==> config.mk <==
export PLATFORM = ihp-sg13g2
export DESIGN_NAME = gate_tester
export DESIGN_NICKNAME = d
export VERILOG_FILES = /design/src/rtl/gate_tester.sv
export SDC_FILE = /design/constraint.sdc
export NUM_CORES = 1
export LEC_CHECK = 0
export BUFFER_PORTS_ARGS = -buffer_cell sg13g2_buf_2
export CORE_MARGIN = 24
export CORE_UTILIZATION = 55
export DETAILED_ROUTE_END_ITERATION = 12
export PLACE_DENSITY = 0.78
export SLEW_MARGIN = 5
export SYNTH_ARGS = -nofsm -noshare
export SYNTH_HDL_FRONTEND = slang
export SYNTH_SLANG_ARGS = --single-unit
==> constraint.sdc <==
create_clock -name clk -period 1.6 [get_ports clk]
set_input_delay 0.08 -clock clk [delete_from_list [all_inputs] [get_ports clk]]
set_output_delay 0.08 -clock clk [all_outputs]
set_load 0.01 [all_outputs]
==> src/rtl/gate_tester.sv <==
`default_nettype none
// ============================================================================
// Module      : gate_tester
// Description : Self-running pattern tester for a combinational gate model.
//               A 21-bit Fibonacci LFSR drives the model inputs, every
//               response is folded into a 16-bit MISR after a settle delay,
//               and the run ends after PAT_COUNT patterns.
//               Optional golden-signature compare: GATE_TESTER_GOLDEN_CMP_EN
//               adds pass/fail outputs.
// Revision    : 1.0 - initial release
// ============================================================================
module gate_tester #(
    parameter int          PAT_COUNT  = 1000,
    parameter int          SETTLE     = 2,
    parameter logic [20:0] SEED       = 21'h000001,
    parameter logic [15:0] GOLDEN_SIG = 16'h0000
) (
    input  logic        clk,
    input  logic        rst,
    input  logic        start,
    input  logic        abort,
    output logic [20:0] pat_out,
    input  logic [9:0]  resp_in,
    output logic        busy,
    output logic        done,
    output logic [15:0] pat_idx,
    output logic [15:0] signature
`ifdef GATE_TESTER_GOLDEN_CMP_EN
    ,
    output logic        pass,
    output logic        fail
`endif
);

    // An all-zero LFSR would lock up, so a zero seed falls back to 1.
    localparam logic [20:0] c_seed        = (SEED == 21'd0) ? 21'h000001 : SEED;
    localparam logic [15:0] c_pat_count   = 16'(PAT_COUNT);
    localparam logic [3:0]  c_settle_last = 4'(SETTLE - 1);
    localparam int          c_sig_w       = $bits(GOLDEN_SIG);

    typedef enum logic [1:0] {
        ST_IDLE    = 2'd0,
        ST_APPLY   = 2'd1,
        ST_CAPTURE = 2'd2,
        ST_DONE    = 2'd3
    } state_t;

    state_t             r_state;
    logic [20:0]        r_lfsr;
    logic [c_sig_w-1:0] r_misr;
    logic [15:0]        r_pat_idx;
    logic [3:0]         r_settle;
    logic               r_busy;
    logic               r_done;

    logic [20:0]        w_lfsr_next;
    logic [c_sig_w-1:0] w_misr_next;
    logic [15:0]        w_pat_idx_next;
    logic               w_last;
    logic               w_start_ok;

    // Next-value logic for the pattern generator, compactor and counter.
    always_comb begin
        w_lfsr_next    = {r_lfsr[19:0], r_lfsr[20] ^ r_lfsr[18]};
        w_misr_next    = {r_misr[14:0], 1'b0}
                       ^ (r_misr[15] ? 16'h1021 : 16'h0000)
                       ^ {6'b0, resp_in};
        w_pat_idx_next = r_pat_idx + 16'd1;
        w_last         = (w_pat_idx_next == c_pat_count);
        // Abort beats a coincident start.
        w_start_ok     = start && !abort;
    end

    // Main sequencer: state, pattern generator, MISR and registered status.
    always_ff @(posedge clk) begin
        if (rst) begin
            r_state   <= ST_IDLE;
            r_lfsr    <= 21'd0;
            r_misr    <= '0;
            r_pat_idx <= 16'd0;
            r_settle  <= 4'd0;
            r_busy    <= 1'b0;
            r_done    <= 1'b0;
        end else begin
            case (r_state)
                ST_IDLE, ST_DONE: begin
                    if (w_start_ok) begin
                        r_state   <= ST_APPLY;
                        r_lfsr    <= c_seed;
                        r_misr    <= '0;
                        r_pat_idx <= 16'd0;
                        r_settle  <= 4'd0;
                        r_busy    <= 1'b1;
                        r_done    <= 1'b0;
                    end
                end
                ST_APPLY: begin
                    if (abort) begin
                        r_state <= ST_IDLE;
                        r_busy  <= 1'b0;
                    end else begin
                        r_settle <= r_settle + 4'd1;
                        if (r_settle == c_settle_last) begin
                            r_state <= ST_CAPTURE;
                        end
                    end
                end
                ST_CAPTURE: begin
                    if (abort) begin
                        r_state <= ST_IDLE;
                        r_busy  <= 1'b0;
                    end else begin
                        r_misr    <= w_misr_next;
                        r_lfsr    <= w_lfsr_next;
                        r_pat_idx <= w_pat_idx_next;
                        r_settle  <= 4'd0;
                        if (w_last) begin
                            r_state <= ST_DONE;
                            r_busy  <= 1'b0;
                            r_done  <= 1'b1;
                        end else begin
                            r_state <= ST_APPLY;
                        end
                    end
                end
                default: begin
                    r_state <= ST_IDLE;
                    r_busy  <= 1'b0;
                    r_done  <= 1'b0;
                end
            endcase
        end
    end

`ifdef GATE_TESTER_GOLDEN_CMP_EN
    logic r_pass;
    logic r_fail;

    // Golden compare: latched on the capture that ends the run.
    always_ff @(posedge clk) begin
        if (rst) begin
            r_pass <= 1'b0;
            r_fail <= 1'b0;
        end else if (((r_state == ST_IDLE) || (r_state == ST_DONE)) && w_start_ok) begin
            r_pass <= 1'b0;
            r_fail <= 1'b0;
        end else if (r_busy && abort) begin
            r_pass <= 1'b0;
            r_fail <= 1'b0;
        end else if ((r_state == ST_CAPTURE) && w_last) begin
            r_pass <= (w_misr_next == GOLDEN_SIG);
            r_fail <= (w_misr_next != GOLDEN_SIG);
        end
    end

    assign pass = r_pass;
    assign fail = r_fail;
`endif

    assign pat_out   = r_lfsr;
    assign busy      = r_busy;
    assign done      = r_done;
    assign pat_idx   = r_pat_idx;
    assign signature = r_misr;

endmodule
`default_nettype wire

==> results_dict.tcl, run 1 <==
set metrics [dict create \
    wl_metal3_um 5106 \
    setup_tns_ps 0 \
    fin_util_pct 73.19 \
    drt_iter0_markers 222 \
    taps 0 \
    crit_end "done" \
    worst_pin_slew_ps 292.5 \
    yosys_warnings 1 \
    final-setup-viol-count 0 \
    reg2reg_from "pat_idx[1]" \
    die_area_um2 22200 \
    die_x_um 149.0 \
    nNetsFinal 522 \
    fmax_ghz 0.7494 \
    ant_nets 0 \
    post-cts-setup-buffers 0 \
    violations "fanout limit" \
    routedWlPerCell_um 22.97 \
    multi_input_area_um2 2386 \
    postCtsHoldBufs 9 \
    startpoint "pat_idx[1]" \
    drive_above_1_share_pct 18.07 \
    die_h_um 149.0 \
    wl_um 11690 \
    cts-resized-gates 0 \
    finalWeightedCongestion 0.5325 \
    initial_core_util_pct 56.61 \
    synthesis.area_um2 5608 \
    dpl_worst_slack_ps 298.1 \
    critPathKind "reg -> reg" \
    fin_crit_ps 1334 \
    syn_inst 343 \
    grt_util_all_layers_pct 7.673 \
    final_max_slew_viol_count 0 \
    clkTransAtPathRegs_ps 30 \
    core_um2 9907 \
    rr_endpoint "done" \
    cts-root-buf "buf_4" \
    syn_avg_cell_area_um2 16.35 \
    grt_pass1_vias 2938 \
    clock_skew_ps 3.994 \
    num_rows 26 \
    fin_ws_ps 265.5 \
    cts_sinks 61 \
    clk_latency_ps 330 \
    vdd_drop_max_v 0.004489 \
    critPathRequiredTime_ps 1800 \
    r2r_cells 5 \
    path_max_fanout 7 \
    p_leak_nw 208.4 \
    nFillCells 448 \
    rsz0062_at_grt "false" \
    cts_made_buffers 17 \
    synth_cell_types 33 \
    powerDensity_nw_per_um2 466.7 \
    clk_path_buf_depth 2 \
    hold_viol 0 \
    viasPerCell 5.695 \
    antenna_found_initial 0 \
    dr.pass1.iters 4 \
    yosys_most_used_dff "dfrbpq_1" \
    io_pins 69 \
    ys_ff_latch 61 \
    finalPower_mw 3.384 \
    cp-start-kind "register" \
    drt-metal2-wl_um 6212 \
    vias 2899 \
    maxCapViolCount 0 \
    cp.arrival_ps 1530 \
    run_status "finished with violations" \
    grt_pass1_wl_um 18910 \
    grt_max_degree 17 \
    fanout_violations 1 \
    h-tree-depth 4 \
    dr_wl_metal4_um 372 \
    cts_tree "built" \
    drc 0 \
    finalCritPeriodShare_pct 83.40 \
    gr-total-overflow 0 \
    yosysSeqAreaShare_pct 53.29 \
    regToRegSetupSlack_ps 270 \
    worstHoldPathType "in -> reg" \
    worstSetupEndpointType "register" \
    relSlewSlack_pct 88.34 \
    seq_area_um2 2988 \
    hpwlAfterDp_um 8938 \
    area_growth_pct 29.28 \
    n_antenna_cell 0 \
    numPortBuffers 68 \
    highest_layer "Metal4" \
]
layout by cell type, fill, tap and decap left out, drive strengths merged:
| cell type | instances |
|---|---|
| dfrbpq | 61 |
| tiehi | 61 |
| nor3 | 7 |
| nor4 | 4 |
| o21ai | 24 |
| inv | 11 |
| or2 | 3 |
| nand3 | 32 |
| nand3b | 7 |
| nand2 | 37 |
| a21oi | 41 |
| dlygate4sd3 | 9 |
| and2 | 5 |
| and3 | 1 |
| nor2 | 40 |
| nand2b | 3 |
| nor2b | 2 |
| nand4 | 3 |
| or4 | 2 |
| or3 | 2 |
| xor2 | 13 |
| a21o | 2 |
| buf | 115 |
| xnor2 | 3 |
| a22oi | 18 |
| a221oi | 3 |
flip-flops by register name, summed over array words and instances (netlist names):
| name | count |
|---|---|
| done | 1 |
| busy | 1 |
| r_settle | 4 |
| pat_out | 21 |
| signature | 16 |
| pat_idx | 16 |
| r_state | 2 |
kinds of logic after synthesis:
logic type / Yosys count / synth area share [%]
buffers and inverters: 29 / 4.044
xor gates and xnor gates: 16 / 4.142
other: 1 / 0.1294
AOI/OAI and AO/OA: 88 / 15.23
DFF: 61 / 53.29
and+or+nand+nor: 148 / 23.17
per-stage QoR:
stage                     area, um^2  instances  hold slack (ps)
after floorplan                 6044        403            205.5
after global placement          6695        480            230.8
after detailed placement        6695        480            232.0
after CTS                       7250        509           0.2022
after global routing            7250        509            7.235
final                           7250        509            21.55
worst min path at each step:
stage / endpoint / depth (start not counted) / start / slack, ps
floorplan: r_settle[0] / 3 / abort / 210
global placement: pat_idx[11] / 2 / rst / 230
detailed placement: pat_idx[9] / 2 / rst / 230
CTS: signature[6] / 4 / resp_in[6] / 0.2
global route: signature[0] / 4 / resp_in[0] / 7
finish: signature[6] / 4 / resp_in[6] / 20
synthesized netlist by cell type, types with 2 or more instances:
cell	instances	area, um^2
nand2b_1	3	27.22
nand3b_1	7	88.91
or3_1	2	25.40
nand2_2	2	21.77
buf_2	4	36.29
a221oi_1	3	43.55
a21oi_1	41	372.0
xnor2_1	3	43.55
inv_1	8	43.55
a21o_1	2	25.40
nor2_1	39	283.0
xor2_1	13	188.7
and2_1	5	45.36
or2_1	2	18.14
nand3_1	32	290.3
nor3_1	7	63.50
dfrbpq_1	61	2988
nor4_2	2	43.55
o21ai_1	24	217.7
nor4_1	2	21.77
buf_1	15	108.9
nand2_1	35	254.0
nand4_1	3	32.66
a22oi_1	18	195.3
nor2b_1	2	18.14
cell type report:
class                      count  area share [%]
clock buffer                  17           5.405
clock inverter                 3          0.2252
inverter                       8          0.6006
multi-input combinational    252           32.91
sequential                    61           41.22
tie                           61           6.106
timing repair buffer         107           13.54
power breakdown:
| part | total [mW] | switching [mW] | internal [mW] |
|---|---|---|---|
| combinational | 0.122 | 0.0784 | 0.0436 |
| clock | 1.19 | 0.428 | 0.758 |
| sequential | 2.08 | 0.00443 | 2.07 |
metal layers:
metal / up-vias / global-route usage (%)
Metal4: 0 / 0
Metal2: 1295 / 20.20
Metal3: 81 / 11.49
Metal5: - / 0
Metal1: 1523 / -
critical path: stages, from the launching register on:
cell and delay [ps]:
dfrbpq_1 240, nand3_1 270, nor4_2 290, a22oi_1 130
or2_1 140, a221oi_1 120
(Power assumes the default switching activity.)
==> run 2, diff against run 1 <==
--- a/config.mk
+++ b/config.mk
@@ -7,9 +7,9 @@
 export LEC_CHECK = 0
 export BUFFER_PORTS_ARGS = -buffer_cell sg13g2_buf_2
 export CORE_MARGIN = 24
-export CORE_UTILIZATION = 55
+export CORE_UTILIZATION = 50
 export DETAILED_ROUTE_END_ITERATION = 12
-export PLACE_DENSITY = 0.78
+export PLACE_DENSITY = 0.75
 export SLEW_MARGIN = 5
 export SYNTH_ARGS = -nofsm -noshare
 export SYNTH_HDL_FRONTEND = slang
==> constraint.sdc (replaced) <==
create_clock -name clk -period 1.15 [get_ports clk]
set_input_delay 0.0575 -clock clk [delete_from_list [all_inputs] [get_ports clk]]
set_output_delay 0.0575 -clock clk [all_outputs]
set_load 0.01 [all_outputs]
==> results_dict.tcl, run 2 (synthesis results as in run 1) <==
set metrics [dict create \
    whs_path_depth 5 \
    h-tree-depth 4 \
    area_growth_pct 35.10 \
    largest_register_ffs 21 \
    cts_tree "built" \
    final_cell_count_no_fill 535 \
    finalPower_mw 4.740 \
    violations "fanout limit" \
    crit_family "buffers and inverters" \
    wl_metal3_um 5200 \
    die_h_um 153.9 \
    drt_iter0_markers 147 \
    cpPeakStageDelay_ps 240 \
    io_pins 69 \
    holdPathEnd "signature[5]" \
    numPortBuffers 68 \
    nFillCells 511 \
    final-setup-viol-count 0 \
    fanout_violations 1 \
    layout_commonest_cell "buf_2" \
    p_leak_nw 246.1 \
    finalCritPeriodShare_pct 94.32 \
    viasPerCell 5.456 \
    highest_layer "Metal4" \
    initial_core_util_pct 52.04 \
    worstSetupEndpointType "register" \
    worstHoldPathType "in -> reg" \
    antenna_found_initial 0 \
    wl_um 11900 \
    hold_viol 0 \
    cts-root-buf "buf_4" \
    dr.pass1.iters 4 \
    die_x_um 153.9 \
    num_rows 27 \
    hpwlAfterDp_um 9113 \
    dr_wl_metal4_um 317 \
    dp.cells 499 \
    critPathKind "reg -> reg" \
    clk_latency_ps 340 \
    finalWeightedCongestion 0.5228 \
    worst_pin_slew_ps 266.5 \
    die_area_um2 23690 \
    fin_crit_ps 1085 \
    final_cell_mix "buf_2 (78), tiehi (61), dfrbpq_1 (59), a21oi_1 (41), buf_1 (39)" \
    routedWlPerCell_um 22.23 \
    r2r_cells 7 \
    cp-start-kind "register" \
    taps 0 \
    critPathRequiredTime_ps 1360 \
    vdd_drop_max_v 0.006730 \
    cp.buffers_inverters 3 \
    fmax_ghz 0.9220 \
    run_status "finished with violations" \
    grt_pass1_wl_um 18730 \
    ant_nets 0 \
    drc 0 \
    multi_input_area_um2 2420 \
    relSlewSlack_pct 89.37 \
    fin_ws_ps 65.36 \
    grt_pass1_vias 2916 \
    drive_above_1_share_pct 22.06 \
    cp_slowest_cell "dfrbpq_1" \
    cp.arrival_ps 1290 \
    regToRegSetupSlack_ps 70 \
    worstHoldStart "resp_in[5]" \
    cts_sinks 61 \
    gr-total-overflow 0 \
    dpl_worst_slack_ps 17.86 \
    grt_max_degree 17 \
    reg2reg_from "r_state[0]" \
    clock_skew_ps 4.120 \
    grt_util_all_layers_pct 7.055 \
    clkTransAtPathRegs_ps 30 \
    nNetsFinal 548 \
    path_max_fanout 8 \
    maxCapViolCount 0 \
    cts_made_buffers 17 \
    powerDensity_nw_per_um2 625.6 \
    rr_endpoint "signature[12]" \
    vias 2919 \
    n_antenna_cell 0 \
    drt-metal2-wl_um 6377 \
    worstPathCellList "inv_1, nand2_2, nor2_2, buf_4, buf_2, a22oi_1, nor2_1" \
    final_max_slew_viol_count 0 \
    seq_area_um2 2992 \
    core_um2 10780 \
    clk_path_buf_depth 2 \
]
==> run 2: worst register-to-register path, stage delays in order (launching register included) <==
cell and delay (ps):
dfrbpq_1 240, inv_1 110, nand2_2 80, nor2_2 140
buf_4 170, buf_2 100, a22oi_1 60, nor2_1 60
==> run 2: worst max path at each step <==
stage | from | end | slack (ps) | depth (start not counted)
4_1_cts | pat_idx[2] | busy | 20 | 6
3_5_place_dp | pat_idx[8] | busy | 20 | 5
5_1_grt | pat_idx[3] | pat_idx[12] | -4 | 7
2_1_floorplan | pat_idx[0] | done | 3 | 6
6_report | r_state[0] | signature[12] | 70 | 7
3_3_place_gp | r_state[0] | signature[8] | 60 | 6
==> run 2: metrics by stage <==
step           hold WS, ps  cell area (um^2)  TNS, ps  utilization (%)
3_5_place_dp         244.5              6893        0            63.96
5_1_grt              42.53              7577   -5.812            70.30
6_report             47.45              7577        0            70.30
3_3_place_gp         244.2              6893        0            63.96
2_1_floorplan        183.0              6044        0                -
4_1_cts              40.54              7490        0            69.49
==> run 2: power by group <==
group	total [mW]	internal (mW)	switching (mW)
logic	0.187	0.0755	0.112
registers	2.89	2.88	0.00636
clock network	1.67	1.06	0.610
total	4.74	4.01	0.728
==> run 2: layout make-up <==
type | instances | share of cell area, %
tie cells | 61 | 5.843
flip-flops and latches | 61 | 39.49
multi-input cells | 252 | 31.94
clock buffers | 17 | 5.172
inverters | 8 | 0.5747
repair buffers | 133 | 16.76
clock inverters | 3 | 0.2155
==> run 2: timing repair <==
item,CTS,global route
endpoints found under the hold margin,14,0
pin swaps,1,8
resized for setup,0,18
hold buffers,11,0
setup buffers,1,4
endpoints found under the setup margin,1,46
==> run 2: per-layer routing <==
metal / track usage [%] / vias up
Metal1: - / 1574
Metal2: 17.54 / 1276
Metal3: 11.34 / 69
Metal4: 0.03833 / 0
Metal5: 0 / -
==> run 3, diff against run 2 <==
--- a/config.mk
+++ b/config.mk
@@ -5,7 +5,7 @@
 export SDC_FILE = /design/constraint.sdc
 export NUM_CORES = 1
 export LEC_CHECK = 0
-export BUFFER_PORTS_ARGS = -buffer_cell sg13g2_buf_2
+export BUFFER_PORTS_ARGS = -buffer_cell sg13g2_buf_1
 export CORE_MARGIN = 24
 export CORE_UTILIZATION = 50
 export DETAILED_ROUTE_END_ITERATION = 12
==> results_dict.tcl, run 3 (synthesis results as in run 1) <==
set metrics [dict create \
    run_status "finished with violations" \
    violations "fanout limit" \
    cpPeakStageDelay_ps 230 \
    worstSetupEndpointType "register" \
    final_cell_count_no_fill 536 \
    drc 0 \
    ant_nets 0 \
    vdd_drop_max_v 0.009428 \
    grt_pass1_vias 2953 \
    powerDensity_nw_per_um2 633.7 \
    drt_iter0_markers 212 \
    hpwlAfterDp_um 9140 \
    p_clk_share_pct 35.0 \
    dr_wl_metal4_um 394 \
    cp.buffers_inverters 1 \
    worstPathCellList "nand3_1, buf_1, or4_2, a22oi_1, nor2_2, a221oi_1" \
    setup_tns_ps 0 \
    wl_um 11990 \
    drive_above_1_share_pct 10.82 \
    clkTransAtPathRegs_ps 30 \
    finalWeightedCongestion 0.5200 \
    fanout_violations 1 \
    p_seq_share_pct 61.4 \
    switchingPower_uw 709.0 \
    clk_path_buf_depth 2 \
    clock_skew_ps 4.709 \
    p_leak_nw 246.6 \
    pwr-share-comb_pct 3.7 \
    fin_crit_ps 1126 \
    vias 2929 \
    hold_slack_ps 79.13 \
    grt_util_all_layers_pct 7.034 \
    maxCapViolCount 0 \
    n_antenna_cell 0 \
    die_h_um 153.9 \
    fmax_ghz 0.8879 \
    finalCritPeriodShare_pct 97.94 \
    worstHoldPathType "in -> reg" \
    cp_slowest_cell "or4_2" \
    taps 0 \
    final_max_slew_viol_count 0 \
    path_max_fanout 3 \
    grt_max_degree 17 \
    worst_pin_slew_ps 240.6 \
    num_rows 27 \
    dr.pass1.iters 4 \
    critPathRequiredTime_ps 1340 \
    cts_sinks 61 \
    die_x_um 153.9 \
    final_cell_mix "buf_1 (107), tiehi (61), dfrbpq_1 (54), a21oi_1 (40), nor2_1 (36)" \
    antenna_found_initial 0 \
    cts-root-buf "buf_4" \
    layout_commonest_cell "buf_1" \
    fin_ws_ps 23.74 \
    gr-total-overflow 0 \
    critPathKind "reg -> reg" \
    grt_pass1_wl_um 18940 \
    crit_family "simple AND/OR/NAND/NOR gates" \
    final-setup-viol-count 0 \
    routedWlPerCell_um 22.37 \
    clk_latency_ps 330 \
    numPortBuffers 68 \
    h-tree-depth 4 \
    relSlewSlack_pct 90.40 \
    viasPerCell 5.465 \
    dpl_worst_slack_ps -18.37 \
    io_pins 69 \
    cp.arrival_ps 1310 \
    drt-metal2-wl_um 6491 \
    area_growth_pct 32.48 \
    cts_tree "built" \
    core_um2 10780 \
    dp.cells 494 \
    hold_viol 0 \
    cp-start-kind "register" \
    rsz0062_at_grt "true" \
    die_area_um2 23690 \
    cts_made_buffers 17 \
    largest_register_ffs 21 \
    nNetsFinal 549 \
    finalPower_mw 4.708 \
    initial_core_util_pct 52.04 \
    wl_metal3_um 5103 \
    swShare_pct 15.06 \
    internal_power_mw 3.999 \
]
run 3: area by class of cell:
cell class                      count  area, um^2
Clock buffer                       17       391.9
Clock inverter                      3       16.33
Fill cell                         530        3348
Inverter                            8       43.55
Multi-Input combinational cell    252        2422
Sequential cell                    61        3001
Tie cell                           61       442.7
Timing Repair Buffer              134        1112
run 3: through the flow:
step / util, % / cell area [um^2]
2_1_floorplan: - / 6044
3_3_place_gp: 62.14 / 6697
3_5_place_dp: 62.14 / 6697
4_1_cts: 67.53 / 7278
5_1_grt: 68.94 / 7430
6_report: 68.94 / 7430
run 3: final timing paths:
kind                    from         end  slack, ps  depth (start not counted)
setup reg to reg  pat_idx[4]        busy         20                          6
hold reg to reg   pat_out[3]  pat_out[3]        310                          2
hold / removal         abort        done         80                          4
setup / recovery  pat_idx[4]        busy         20                          6
run 3: worst reg2reg max path, stage by stage (launching register included):
cell	delay, ps
dfrbpq_2	200
nand3_1	130
buf_1	100
or4_2	230
a22oi_1	140
nor2_2	70
a221oi_1	130
run 3: metal layers:
layer | track usage (%) | vias up | share of wire [%]
Metal3 | 10.56 | 71 | 43
Metal4 | 0.03833 | 0 | 3.3
Metal2 | 18.46 | 1281 | 54
Metal1 | - | 1577 | -
Metal5 | 0 | - | 0
run 3: what timing repair did:
item / CTS / global route
setup buffers: 3 / 10
hold buffers: 9 / 0
pin swaps: 2 / 12
hold endpoints to repair: 9 / 0
setup endpoints to repair: 2 / 49
resized for setup: 0 / 25
run 3: power groups by stage:
stage	clock [mW]	combinational (mW)	sequential [mW]
finish	1.65	0.173	2.89
global route	1.79	0.194	2.89
CTS	1.68	0.163	2.89
detailed placement	0	0.144	2.92
global placement	0	0.143	2.91
floorplan	0	0.0946	2.91
